===== src/rtl/decode_execute_pipe.sv =====
// Decode->Execute pipeline register for the RV32I core: captures operands (with
// write-first bypass of the same-cycle writeback), control and PC/immediate.
module decode_execute_pipe #(
  parameter int unsigned WAD = 5,
  parameter int unsigned WD  = 32,
  parameter int unsigned CW  = 16
) (
  input  logic           clk,
  input  logic           rst_n,
  input  logic           stallE,
  input  logic           flushE,
  input  logic           validD,
  input  logic [WAD-1:0] adin1D,
  input  logic [WAD-1:0] adin2D,
  input  logic [WAD-1:0] rdD,
  input  logic [WD-1:0]  RD1D,
  input  logic [WD-1:0]  RD2D,
  input  logic           regwriteW,
  input  logic [WAD-1:0] rdW,
  input  logic [WD-1:0]  resultW,
  input  logic [WD-1:0]  pcD,
  input  logic [WD-1:0]  pcplus4D,
  input  logic [WD-1:0]  immextD,
  input  logic [9:0]     ctrlD,
  output logic           validE,
  output logic [WD-1:0]  RD1E,
  output logic [WD-1:0]  RD2E,
  output logic [WAD-1:0] rs1E,
  output logic [WAD-1:0] rs2E,
  output logic [WAD-1:0] rdE,
  output logic [WD-1:0]  pcE,
  output logic [WD-1:0]  pcplus4E,
  output logic [WD-1:0]  immextE,
  output logic [9:0]     ctrlE,
  output logic [CW-1:0]  stall_cnt,
  output logic [CW-1:0]  bubble_cnt
);

  logic           valid_q, valid_d;
  logic [WD-1:0]  rd1_q, rd1_d, rd2_q, rd2_d;
  logic [WAD-1:0] rs1_q, rs1_d, rs2_q, rs2_d, rd_q, rd_d;
  logic [WD-1:0]  pc_q, pc_d, pcplus4_q, pcplus4_d, immext_q, immext_d;
  logic [9:0]     ctrl_q, ctrl_d;
  logic [CW-1:0]  stall_cnt_q, stall_cnt_d, bubble_cnt_q, bubble_cnt_d;

  // x0 reads as zero; a write to x0 never forwards
  function automatic logic [WD-1:0] bypass(input logic [WAD-1:0] adr,
                                           input logic [WD-1:0]  rf_data);
    if (adr == '0)
      return '0;
    else if (regwriteW && (rdW != '0) && (rdW == adr))
      return resultW;
    else
      return rf_data;
  endfunction

  always_comb begin
    valid_d      = valid_q;
    rd1_d        = rd1_q;
    rd2_d        = rd2_q;
    rs1_d        = rs1_q;
    rs2_d        = rs2_q;
    rd_d         = rd_q;
    pc_d         = pc_q;
    pcplus4_d    = pcplus4_q;
    immext_d     = immext_q;
    ctrl_d       = ctrl_q;
    stall_cnt_d  = stall_cnt_q;
    bubble_cnt_d = bubble_cnt_q;

    if (flushE || (!stallE && !validD)) begin
      valid_d   = 1'b0;
      rd1_d     = '0;
      rd2_d     = '0;
      rs1_d     = '0;
      rs2_d     = '0;
      rd_d      = '0;
      pc_d      = '0;
      pcplus4_d = '0;
      immext_d  = '0;
      ctrl_d    = '0;
      if (bubble_cnt_q != '1)
        bubble_cnt_d = bubble_cnt_q + 1'b1;
    end else if (stallE) begin
      if (stall_cnt_q != '1)
        stall_cnt_d = stall_cnt_q + 1'b1;
    end else begin
      valid_d   = 1'b1;
      rd1_d     = bypass(adin1D, RD1D);
      rd2_d     = bypass(adin2D, RD2D);
      rs1_d     = adin1D;
      rs2_d     = adin2D;
      rd_d      = rdD;
      pc_d      = pcD;
      pcplus4_d = pcplus4D;
      immext_d  = immextD;
      ctrl_d    = ctrlD;
    end
  end

  always_ff @(posedge clk or negedge rst_n) begin
    if (!rst_n) begin
      valid_q      <= 1'b0;
      rd1_q        <= '0;
      rd2_q        <= '0;
      rs1_q        <= '0;
      rs2_q        <= '0;
      rd_q         <= '0;
      pc_q         <= '0;
      pcplus4_q    <= '0;
      immext_q     <= '0;
      ctrl_q       <= '0;
      stall_cnt_q  <= '0;
      bubble_cnt_q <= '0;
    end else begin
      valid_q      <= valid_d;
      rd1_q        <= rd1_d;
      rd2_q        <= rd2_d;
      rs1_q        <= rs1_d;
      rs2_q        <= rs2_d;
      rd_q         <= rd_d;
      pc_q         <= pc_d;
      pcplus4_q    <= pcplus4_d;
      immext_q     <= immext_d;
      ctrl_q       <= ctrl_d;
      stall_cnt_q  <= stall_cnt_d;
      bubble_cnt_q <= bubble_cnt_d;
    end
  end

  assign validE     = valid_q;
  assign RD1E       = rd1_q;
  assign RD2E       = rd2_q;
  assign rs1E       = rs1_q;
  assign rs2E       = rs2_q;
  assign rdE        = rd_q;
  assign pcE        = pc_q;
  assign pcplus4E   = pcplus4_q;
  assign immextE    = immext_q;
  assign ctrlE      = ctrl_q;
  assign stall_cnt  = stall_cnt_q;
  assign bubble_cnt = bubble_cnt_q;

endmodule


===== config.mk =====
export PLATFORM = ihp-sg13g2
export DESIGN_NAME = decode_execute_pipe
export DESIGN_NICKNAME = d
export VERILOG_FILES = /design/src/rtl/decode_execute_pipe.sv
export SDC_FILE = /design/constraint.sdc
export NUM_CORES = 1
export LEC_CHECK = 0
export BUFFER_PORTS_ARGS = -buffer_cell sg13g2_buf_2
export CAP_MARGIN = 10
export CELL_PAD_IN_SITES_DETAIL_PLACEMENT = 0
export CELL_PAD_IN_SITES_GLOBAL_PLACEMENT = 2
export CORE_AREA = 24 24 251 254
export CTS_CLUSTER_DIAMETER = 50
export CTS_CLUSTER_SIZE = 4
export DETAILED_ROUTE_END_ITERATION = 16
export DIE_AREA = 0 0 275 278
export PLACE_DENSITY_LB_ADDON = 0.1
export SLEW_MARGIN = 10
export SYNTH_ARGS = -nofsm -noshare
export SYNTH_HDL_FRONTEND = slang
export SYNTH_SLANG_ARGS = --single-unit
export TNS_END_PERCENT = 100

===== constraint.sdc =====
create_clock -name clk -period 1.7 [get_ports clk]
set_input_delay 0.255 -clock clk [delete_from_list [all_inputs] [get_ports clk]]
set_output_delay 0.255 -clock clk [all_outputs]
set_load 0.02 [all_outputs]

[Yosys cells after proc, flatten, opt, wreduce, memory -nomap -nowiden]
Cells that the tools add are included.
Word-level totals
  word-level logic and storage cells: 56
  register bits: 218
  output and inout bits: 218
  input bits: 228
Operators by class
  add/subtract/negate cells: 2
  reduce and logical (&&, ||, !) cells: 12
  equality and inequality tests: 5
  mux-type cells: 24
  bitwise operators: 1
Operator list (count)
  32-bit two-way mux: 14
  16-bit by 1-bit adder with 16-bit output, second input constant: 2
  16-bit inequality test, second input constant: 2
  5-bit two-way mux: 6
  10-bit two-way mux: 2
  5-bit equality test: 2
  5-bit zero test: 2
  5-bit nonzero test: 1
  1-bit logical AND: 4
  3-bit AND reduction: 1
  1-bit zero test: 2
  1-bit two-way mux: 2
  2-bit by 1-bit inequality test with 1-bit output, second input constant: 1
  2-bit AND reduction: 1
  1-bit logical OR: 1
  1-bit inverter: 1

[Longest topological paths before layout]
Gate-level depths: netlist (run 1).
  word-level depth: 7
  mapped depth: 8
  depth with buffers taken out: 5

[Least setup slack after synthesis (run 1)]
Ideal clock, no wire load.
  path kind: reg2reg
  from: register stall_cnt_q[0] (netlist: stall_cnt[0])
  to: register stall_cnt_q[10] (netlist: stall_cnt[10])
  cell stages (with the launch flop): 6
  setup slack: 0.556 ns
  data required time: 1.575 ns
  library setup time: 0.125 ns
  period minus slack after synthesis: 1.144 ns
  path buffers: 0
  arrival: 1.020 ns
  cell sequence: dfrbpq_1 > and2_1 > nand4_1 > nor3_2 > nand4_1 > xnor2_1
Between the ends
  longest elaborated chain between the ends: 2
  elaborated cells on any way between the ends: 3
  classes of those cells: 1 x add/sub; 1 x eq/ne; 1 x reduce/logical
Ends and longest elaborated chain
  from (decl): RTL line 44  | logic [CW-1:0] stall_cnt_q, stall_cnt_d, bubble_cnt_q, bubble_cnt_d;
  from (signal assigned): RTL line 126  | stall_cnt_q <= stall_cnt_d;
  parallel branches: the longest is 2 deep, another holds 16-bit by 1-bit adder with 16-bit output
Parallel ways; which one is timed is not known.
A chain may end at the register's enable or synchronous reset.

[Worst setup path in the final report (run 1)]
Ends and elaborated chain as after synthesis.

==> flow_summary.ini, run 1 <==
[setup_path]
cpLargestDelayFamily = simple AND/OR/NAND/NOR gates
arrival_ns = 1.52
critPathRequiredTime_ns = 1.97
start_kind = flop
crit_fanout = 4
crit_top_cell = nand4_1
cpPeakStageDelay_ns = 0.29
cp_cell_sequence = and2_1, nand4_1, nor3_2, nand4_1, xnor2_1
endpoint_kind = flop
worstSetupPathType = reg -> reg
slowest_stage = nand4_1
cp_num_buf_inv = 0

[clock_tree]
numCtsBuffers = 74
cts_root_buf = buf_8
hold_buffers = 0
cts_buffer_depth = 3
cts_tree = built
path_clk_slew_ns = 0.02
clkLatencyLatePin_ns = 0.38
cts.repair.resized = 0
clock-sinks = 218
cts_setup_buffers = 0
h-tree-depth = 4

[yosys]
post_synth.cell_area_avg_um2 = 18.3
yosys.area.top_type_share = 0.638
syn_area_um2 = 16700
yosys.area_share.xor_xnor = 0.0251
synth_compound_area_frac = 0.0875
syn-num-nets = 1141
yosys_warnings = 1
syn-instance-count = 913
synth_comb_area_leader = simple AND/OR/NAND/NOR gates
synth-seq-cells = 218
seq_area_frac_synth = 0.638
synth_mux_area_frac = 0.00217
yosys-top-cells-area = dfrbpq_1 (64%), nand3_1 (11%), a22oi_1 (7.8%), inv_1 (4.2%), nand2_1 (3.4%)
synth_cell_type_count = 24
yosys.area_share.simple = 0.176
yosysTopAreaCell = dfrbpq_1

[floorplan]
die_area_um2 = 76500
tapCellCount = 0
die_x_um = 275
ios = 446
coreArea_um2 = 51400
rows = 60
initial_core_util = 0.326
fp.dieH_um = 278

[pwr]
peakVddDrop_mv = 16.3
pwr-share-comb = 0.065
p_sw_mw = 3.20
p_leak_nw = 1830
power_frac_clock = 0.513
power_density_nw_per_um2 = 710
pwr-share-seq = 0.421
p_sw_frac = 0.178
p_int_mw = 14.7

[drt]
initialDrtViolationCount = 456
via_per_inst = 5.71
ant_nets = 0
drt_wl_total_um = 55300
firstDrtPassIters = 4
drc = 0
wire_per_inst_um = 36.2
num_vias = 8731

[sta]
period_needed_ns = 1.25
rsz0062_at_grt = no
fin_crit_sh = 0.737
setup_viol = 0
drv_fanout = 1
worst_pin_slew_ns = 0.292
max_freq_mhz = 798
whs_ns = 0.0438
hold_violations = 0
fin_tns_setup_ns = 0
slew-limit-headroom = 0.883
clock_skew_ns = 0.00345
drv_slew = 0

[layout]
final_common_cell = buf_2
antenna_cells = 0
fin_nets = 1743
drive_above_1_share = 0.368
layout_common_cells = buf_2 (465), dfrbpq_1 (218), nand3_1 (199)
area_delta_synth_final_pct = 50.9

[global_route]
overflow = 0
grtUsageTotal = 0.0923
grt_max_degree = 17
grt_pass1_vias = 9400
antenna_found_initial = 0
grt_pass1_wl_um = 77200

[outcome]
outcome = finished with violations
violations = fanout limit

[run]
cap_violations = 0

[placement]
gp_congestion = 0.604
dp_hpwl_um = 45800
io_buffers = 445

[worst_hold_path]
hp-class = in -> reg
layer usage:
layer,part of all wire,up-vias,wire (µm),track usage
Metal3,0.45,91,24700,0.147
Metal1,-,4529,-,-
Metal4,0.018,6,984,0.00102
Metal2,0.53,4105,29600,0.230
Metal5,0.00022,-,12,0
Yosys cell counts:
library cell	instances
dfrbpq_1	218
nand3_1	199
inv_1	128
a22oi_1	121
nand2_1	78
buf_1	53
xnor2_1	24
a21oi_1	14
buf_2	12
nand4_1	11
and2_1	8
nor2_1	7
nor3_1	6
or2_1	5
xor2_1	5
nand2b_1	4
nor3_2	4
nor4_1	4
nor2b_1	3
or3_1	3
a21o_1	2
mux2_1	2
and3_1	1
nor2b_2	1
final timing paths:
| path | to | cells past startpoint | slack (ns) | from |
|---|---|---|---|---|
| min in group asynchronous | ctrlE[0]$_DFFE_PN0P_ | 2 | 0.25 | rst_n |
| worst min-delay path | pcE[0]$_DFFE_PN0P_ | 3 | 0.04 | pcD[0] |
| worst max register to register | stall_cnt[10]$_DFFE_PN0P_ | 5 | 0.45 | stall_cnt[0]$_DFFE_PN0P_ |
| max in group asynchronous | RD1E[19]$_DFFE_PN0P_ | 3 | 0.98 | rst_n |
| worst max-delay path | stall_cnt[10]$_DFFE_PN0P_ | 5 | 0.45 | stall_cnt[0]$_DFFE_PN0P_ |
| worst min register to register | stall_cnt[10]$_DFFE_PN0P_ | 1 | 0.29 | stall_cnt[10]$_DFFE_PN0P_ |
per-stage QoR:
stage	setup slack [ns]	area (µm²)	std cells	power, mW	util
global placement	0.183	21500	1434	8.78	0.418
floorplan	0.556	16700	913	8.04	-
global route	0.245	25300	1528	18.4	0.492
CTS	0.395	25200	1523	18.0	0.490
detailed placement	0.152	21500	1434	8.78	0.418
finish	0.446	25300	1528	17.9	0.492
cell type report:
cell class	instances	area, µm²
flip-flops and latches	218	10700
inverters	128	697
fillers	3022	26100
clock inverters	8	47.2
repair buffers	591	5310
clock buffers	81	3650
multi-input cells	502	4880
power groups by stage:
stage / clock network [mW] / registers [mW] / logic (mW)
after floorplan: 0 / 7.75 / 0.291
after global placement: 0 / 7.60 / 1.18
after detailed placement: 0 / 7.60 / 1.18
after CTS: 9.27 / 7.56 / 1.18
after global routing: 9.53 / 7.59 / 1.28
final: 9.21 / 7.56 / 1.17
logic make-up (layout without fill, tap and decap cells):
family                 after synthesis  in the layout
AND/OR/NAND/NOR                    334            334
AO/OA/AOI/OAI                      137            137
multiplexers                         2              2
flip-flops                         218            218
XOR/XNOR                            29             29
buffers and inverters              193            808
worst min-delay path: cells and delay by family:
kind                   cells  cell delay (ns)
AOI/OAI and AO/OA          1             0.05
buffers and inverters      2             0.09
flip-flops by register name, summed over array words and instances, names as in the netlist:
register,count
RD1E,32
rs1E,5
RD2E,32
pcE,32
ctrlE,10
pcplus4E,32
validE,1
rs2E,5
rdE,5
stall_cnt,16
immextE,32
bubble_cnt,16
No activity file was read; power rests on OpenSTA's default activity.
==> run 2: changes to the inputs <==
--- a/config.mk
+++ b/config.mk
@@ -9,11 +9,11 @@
 export CAP_MARGIN = 10
 export CELL_PAD_IN_SITES_DETAIL_PLACEMENT = 0
 export CELL_PAD_IN_SITES_GLOBAL_PLACEMENT = 2
-export CORE_AREA = 24 24 251 254
+export CORE_AREA = 24 24 262 265
 export CTS_CLUSTER_DIAMETER = 50
 export CTS_CLUSTER_SIZE = 4
 export DETAILED_ROUTE_END_ITERATION = 16
-export DIE_AREA = 0 0 275 278
+export DIE_AREA = 0 0 286 289
 export PLACE_DENSITY_LB_ADDON = 0.1
 export SLEW_MARGIN = 10
 export SYNTH_ARGS = -nofsm -noshare
==> constraint.sdc (replaced) <==
create_clock -name clk -period 1.2 [get_ports clk]
set_input_delay 0.18 -clock clk [delete_from_list [all_inputs] [get_ports clk]]
set_output_delay 0.18 -clock clk [all_outputs]
set_load 0.02 [all_outputs]
==> flow_summary.ini, run 2 (synthesis results as in run 1) <==
[clock_tree]
numCtsBuffers = 75
clock-sinks = 218
cts_buffer_depth = 3
path_clk_slew_ns = 0.02
clkLatencyLatePin_ns = 0.39
cts_tree = built
h-tree-depth = 4
cts_root_buf = buf_8

[sta]
max_freq_mhz = 879
hold_violations = 0
worst_pin_slew_ns = 0.257
rsz0062_at_grt = no
setup_viol = 0
clock_skew_ns = 0.00276
slew-limit-headroom = 0.898
fin_crit_sh = 0.948
fin_tns_setup_ns = 0
drv_slew = 0
worst_slack_ns = 0.0627
period_needed_ns = 1.14
drv_fanout = 1

[pwr]
p_leak_nw = 1970
power_mw = 26.0
peakVddDrop_mv = 12.5
power_density_nw_per_um2 = 873

[setup_path]
slowest_stage = dlygate4sd3_1
endpoint_kind = flop
worstSetupPathType = in -> reg
critPathRequiredTime_ns = 1.46
crit_fanout = 8
arrival_ns = 1.40
cpPeakStageDelay_ns = 0.37
start_kind = input port
cp_cell_sequence = dlygate4sd3_1, buf_2, xnor2_1, nand2_1, or3_1, buf_8, buf_2, nand3_1, nand3_1
cpLargestDelayFamily = buffers and inverters
cp_num_buf_inv = 4

[placement]
numPlacedInstances = 1495
io_buffers = 445
gp_congestion = 0.616
place_ws_ns = -0.206
dpl_cell_area_um2 = 22600
dp_hpwl_um = 46700

[global_route]
grtUsageTotal = 0.0914
grt_pass1_wl_um = 84600
grt_max_degree = 17
grt_pass1_vias = 10600
antenna_found_initial = 0
overflow = 0

[floorplan]
fp.dieH_um = 289
tapCellCount = 0
initial_core_util = 0.296
die_area_um2 = 82700
coreArea_um2 = 56600
die_x_um = 286
rows = 63
ios = 446

[layout]
final_common_cell = buf_2
layout_common_cells = buf_2 (476), dfrbpq_1 (218), dlygate4sd3_1 (209)
fin_nets = 2009
drive_above_1_share = 0.349
antenna_cells = 0
area_delta_synth_final_pct = 78.0
final_cells = 1794
final_area_um2 = 29800

[drt]
ant_nets = 0
wire_per_inst_um = 32.7
initialDrtViolationCount = 540
num_vias = 9758
drc = 0
via_per_inst = 5.44
firstDrtPassIters = 4
drt_wl_total_um = 58700

[run]
cap_violations = 0

[worst_hold_path]
hp-class = in -> reg

[outcome]
violations = fanout limit
outcome = finished with violations
-- run 2: where the power goes --
group          switching, mW  internal (mW)
Clock                   3.35           9.73
Sequential             0.206           10.5
Combinational           1.12           1.16
-- run 2: repair_timing --
| action | 4_1_cts | 5_1_grt |
|---|---|---|
| setup buffers | 0 | 1 |
| hold endpoints to repair | 181 | 0 |
| gates resized for setup | 0 | 11 |
| endpoints found under the setup margin | 0 | 60 |
| hold buffers | 209 | 0 |
-- run 2: worst paths after layout --
| check | from | to | slack (ns) | cells after the start |
|---|---|---|---|---|
| worst max-delay path | adin1D[0] | RD1E[5]$_DFFE_PN0P_ | 0.06 | 9 |
| max in group asynchronous | rst_n | pcplus4E[9]$_DFFE_PN0P_ | 0.65 | 3 |
| worst min register to register | stall_cnt[13]$_DFFE_PN0P_ | stall_cnt[13]$_DFFE_PN0P_ | 0.29 | 1 |
| worst max register to register | stall_cnt[0]$_DFFE_PN0P_ | stall_cnt[13]$_DFFE_PN0P_ | 0.08 | 6 |
| min in group asynchronous | rst_n | rdE[4]$_DFFE_PN0P_ | 0.19 | 2 |
| worst min-delay path | resultW[19] | RD2E[19]$_DFFE_PN0P_ | 0.03 | 3 |
-- run 2: final cells by class --
type | instances | area, µm²
clock buffers | 81 | 3650
inverters | 128 | 697
repair buffers | 856 | 9800
multi-input cells | 502 | 4920
fillers | 3141 | 26800
clock inverters | 9 | 58.1
flip-flops and latches | 218 | 10700
-- run 2: stage by stage --
stage                     hold WS (ns)   util
after global routing           0.00657  0.527
after detailed placement         0.295  0.400
final                           0.0263  0.527
after CTS                      0.00472  0.526
after floorplan                  0.277      -
after global placement           0.283  0.400
-- run 2: metal layers --
| layer | wire length (µm) | global-route usage | up-vias |
|---|---|---|---|
| Metal5 | 5 | 0 | - |
| Metal1 | - | - | 5070 |
| Metal4 | 1270 | 0.000614 | 4 |
| Metal2 | 32100 | 0.231 | 4574 |
| Metal3 | 25300 | 0.143 | 110 |
-- run 2: worst min-delay path: stages --
cell and delay [ns]:
buf_2 0.08, nand3_1 0.04, nand3_1 0.07
==> run 3: changes to the inputs <==
--- a/config.mk
+++ b/config.mk
@@ -5,7 +5,7 @@
 export SDC_FILE = /design/constraint.sdc
 export NUM_CORES = 1
 export LEC_CHECK = 0
-export BUFFER_PORTS_ARGS = -buffer_cell sg13g2_buf_2
+export BUFFER_PORTS_ARGS = -buffer_cell sg13g2_buf_4
 export CAP_MARGIN = 10
 export CELL_PAD_IN_SITES_DETAIL_PLACEMENT = 0
 export CELL_PAD_IN_SITES_GLOBAL_PLACEMENT = 2
==> flow_summary.ini, run 3 (synthesis results as in run 1) <==
[sta]
drv_slew = 0
drv_fanout = 0
worst_slack_ns = 0.108
setup_viol = 0
rsz0062_at_grt = no
fin_tns_setup_ns = 0
max_freq_mhz = 916
slew-limit-headroom = 0.901
fin_crit_sh = 0.910
period_needed_ns = 1.09
worst_pin_slew_ns = 0.248
hold_violations = 0
clock_skew_ns = 0.0108

[clock_tree]
cts_buffer_depth = 3
numCtsBuffers = 65
cts_tree = built
path_clk_slew_ns = 0.02
cts_root_buf = buf_8
clock-sinks = 218
clkLatencyLatePin_ns = 0.33
cts.repair.resized = 0
h-tree-depth = 3

[global_route]
grt_max_degree = 9
overflow = 0
grt_pass1_vias = 9798
grtUsageTotal = 0.0881
grt_pass1_wl_um = 80700
antenna_found_initial = 0

[drt]
ant_nets = 0
firstDrtPassIters = 4
drc = 0
num_vias = 8931
via_per_inst = 5.58
wire_per_inst_um = 35.4
initialDrtViolationCount = 308
drt_wl_total_um = 56700

[setup_path]
crit_fanout = 4
arrival_ns = 1.30
worstSetupPathType = reg -> reg
slowest_stage = dfrbpq_1
critPathRequiredTime_ns = 1.40
cp_cell_sequence = and2_1, nand4_1, buf_4, or3_1, nor3_1, xor2_1
cpLargestDelayFamily = simple AND/OR/NAND/NOR gates
cp_num_buf_inv = 1
start_kind = flop
endpoint_kind = flop
cpPeakStageDelay_ns = 0.19

[pwr]
pwr-share-seq = 0.462
pwr-share-comb = 0.101
power_density_nw_per_um2 = 808
p_int_mw = 19.0
p_sw_mw = 4.12
p_leak_nw = 2040
power_frac_clock = 0.438
p_sw_frac = 0.178
peakVddDrop_mv = 31.7

[layout]
post-route-util = 0.505
fin_nets = 1826
area_delta_synth_final_pct = 70.5
final_common_cell = buf_4
drive_above_1_share = 0.380
layout_common_cells = buf_4 (452), dfrbpq_1 (218), nand3_1 (199)
antenna_cells = 0
final_cells = 1601

[placement]
place_ws_ns = -0.157
numPlacedInstances = 1491
io_buffers = 445
gp_congestion = 0.616
dp_hpwl_um = 47500

[floorplan]
die_area_um2 = 82700
initial_core_util = 0.296
fp.dieH_um = 289
coreArea_um2 = 56600
rows = 63
tapCellCount = 0
ios = 446
die_x_um = 286

[worst_hold_path]
hp-class = in -> reg

[run]
cap_violations = 0

[outcome]
outcome = complete, no violations
run 3: cell count changes in the layout (fill, tap and decap cells not counted), moves of 4 or more:
cell / delta
buf_2: -437
dlygate4sd3_1: -169
buf_1: -12
buf_16: -27
inv_2: -4
buf_8: +27
buf_4: +429
run 3: layer usage:
| metal | GRT usage | vias up | wire length [µm] |
|---|---|---|---|
| Metal3 | 0.139 | 100 | 25100 |
| Metal4 | 0.000768 | 2 | 1030 |
| Metal5 | 0 | - | 3 |
| Metal1 | - | 4706 | - |
| Metal2 | 0.220 | 4123 | 30600 |
run 3: final timing paths:
path	start	endpoint	slack, ns	cells past startpoint
setup / recovery	stall_cnt[1]$_DFFE_PN0P_	stall_cnt[13]$_DFFE_PN0P_	0.11	6
hold / removal	ctrlD[1]	ctrlE[1]$_DFFE_PN0P_	0.03	3
setup reg to reg	stall_cnt[1]$_DFFE_PN0P_	stall_cnt[13]$_DFFE_PN0P_	0.11	6
hold reg to reg	stall_cnt[13]$_DFFE_PN0P_	stall_cnt[13]$_DFFE_PN0P_	0.29	1
max in group asynchronous	rst_n	pcplus4E[25]$_DFFE_PN0P_	0.61	4
min in group asynchronous	rst_n	pcE[17]$_DFFE_PN0P_	0.19	2
run 3: repair_timing:
item | 4_1_cts | 5_1_grt
setup buffers | 0 | 0
hold buffers | 24 | 16
endpoints found under the hold margin | 24 | 16
endpoints found under the setup margin | 0 | 3
run 3: power by group through the flow:
stage	Sequential, mW	Clock [mW]	Combinational, mW
final	10.7	10.1	2.32
after global routing	10.7	10.5	2.51
after floorplan	11.0	0	0.412
after global placement	10.7	0	2.28
after detailed placement	10.7	0	2.28
after CTS	10.7	10.2	2.33
run 3: layout make-up:
class,count,area (µm²)
inverters,128,697
clock inverters,5,29.0
fillers,3194,28000
multi-input cells,502,4880
clock buffers,65,2750
flip-flops and latches,218,10700
repair buffers,683,9530
run 3: stage by stage:
| step | hold slack (ns) | cell area [µm²] | power [mW] |
|---|---|---|---|
| final | 0.0294 | 28600 | 23.1 |
| after global routing | 0.000397 | 28600 | 23.7 |
| after floorplan | 0.277 | 16700 | 11.4 |
| after CTS | 0.000388 | 28300 | 23.2 |
| after detailed placement | 0.293 | 25100 | 13.0 |
| after global placement | 0.285 | 25100 | 13.0 |
run 3: worst reg2reg max path, stage delays in order, from the launching register on:
cell and delay (ns):
dfrbpq_1 0.19, and2_1 0.14, nand4_1 0.14, buf_4 0.11, or3_1 0.17, nor3_1 0.11
xor2_1 0.12
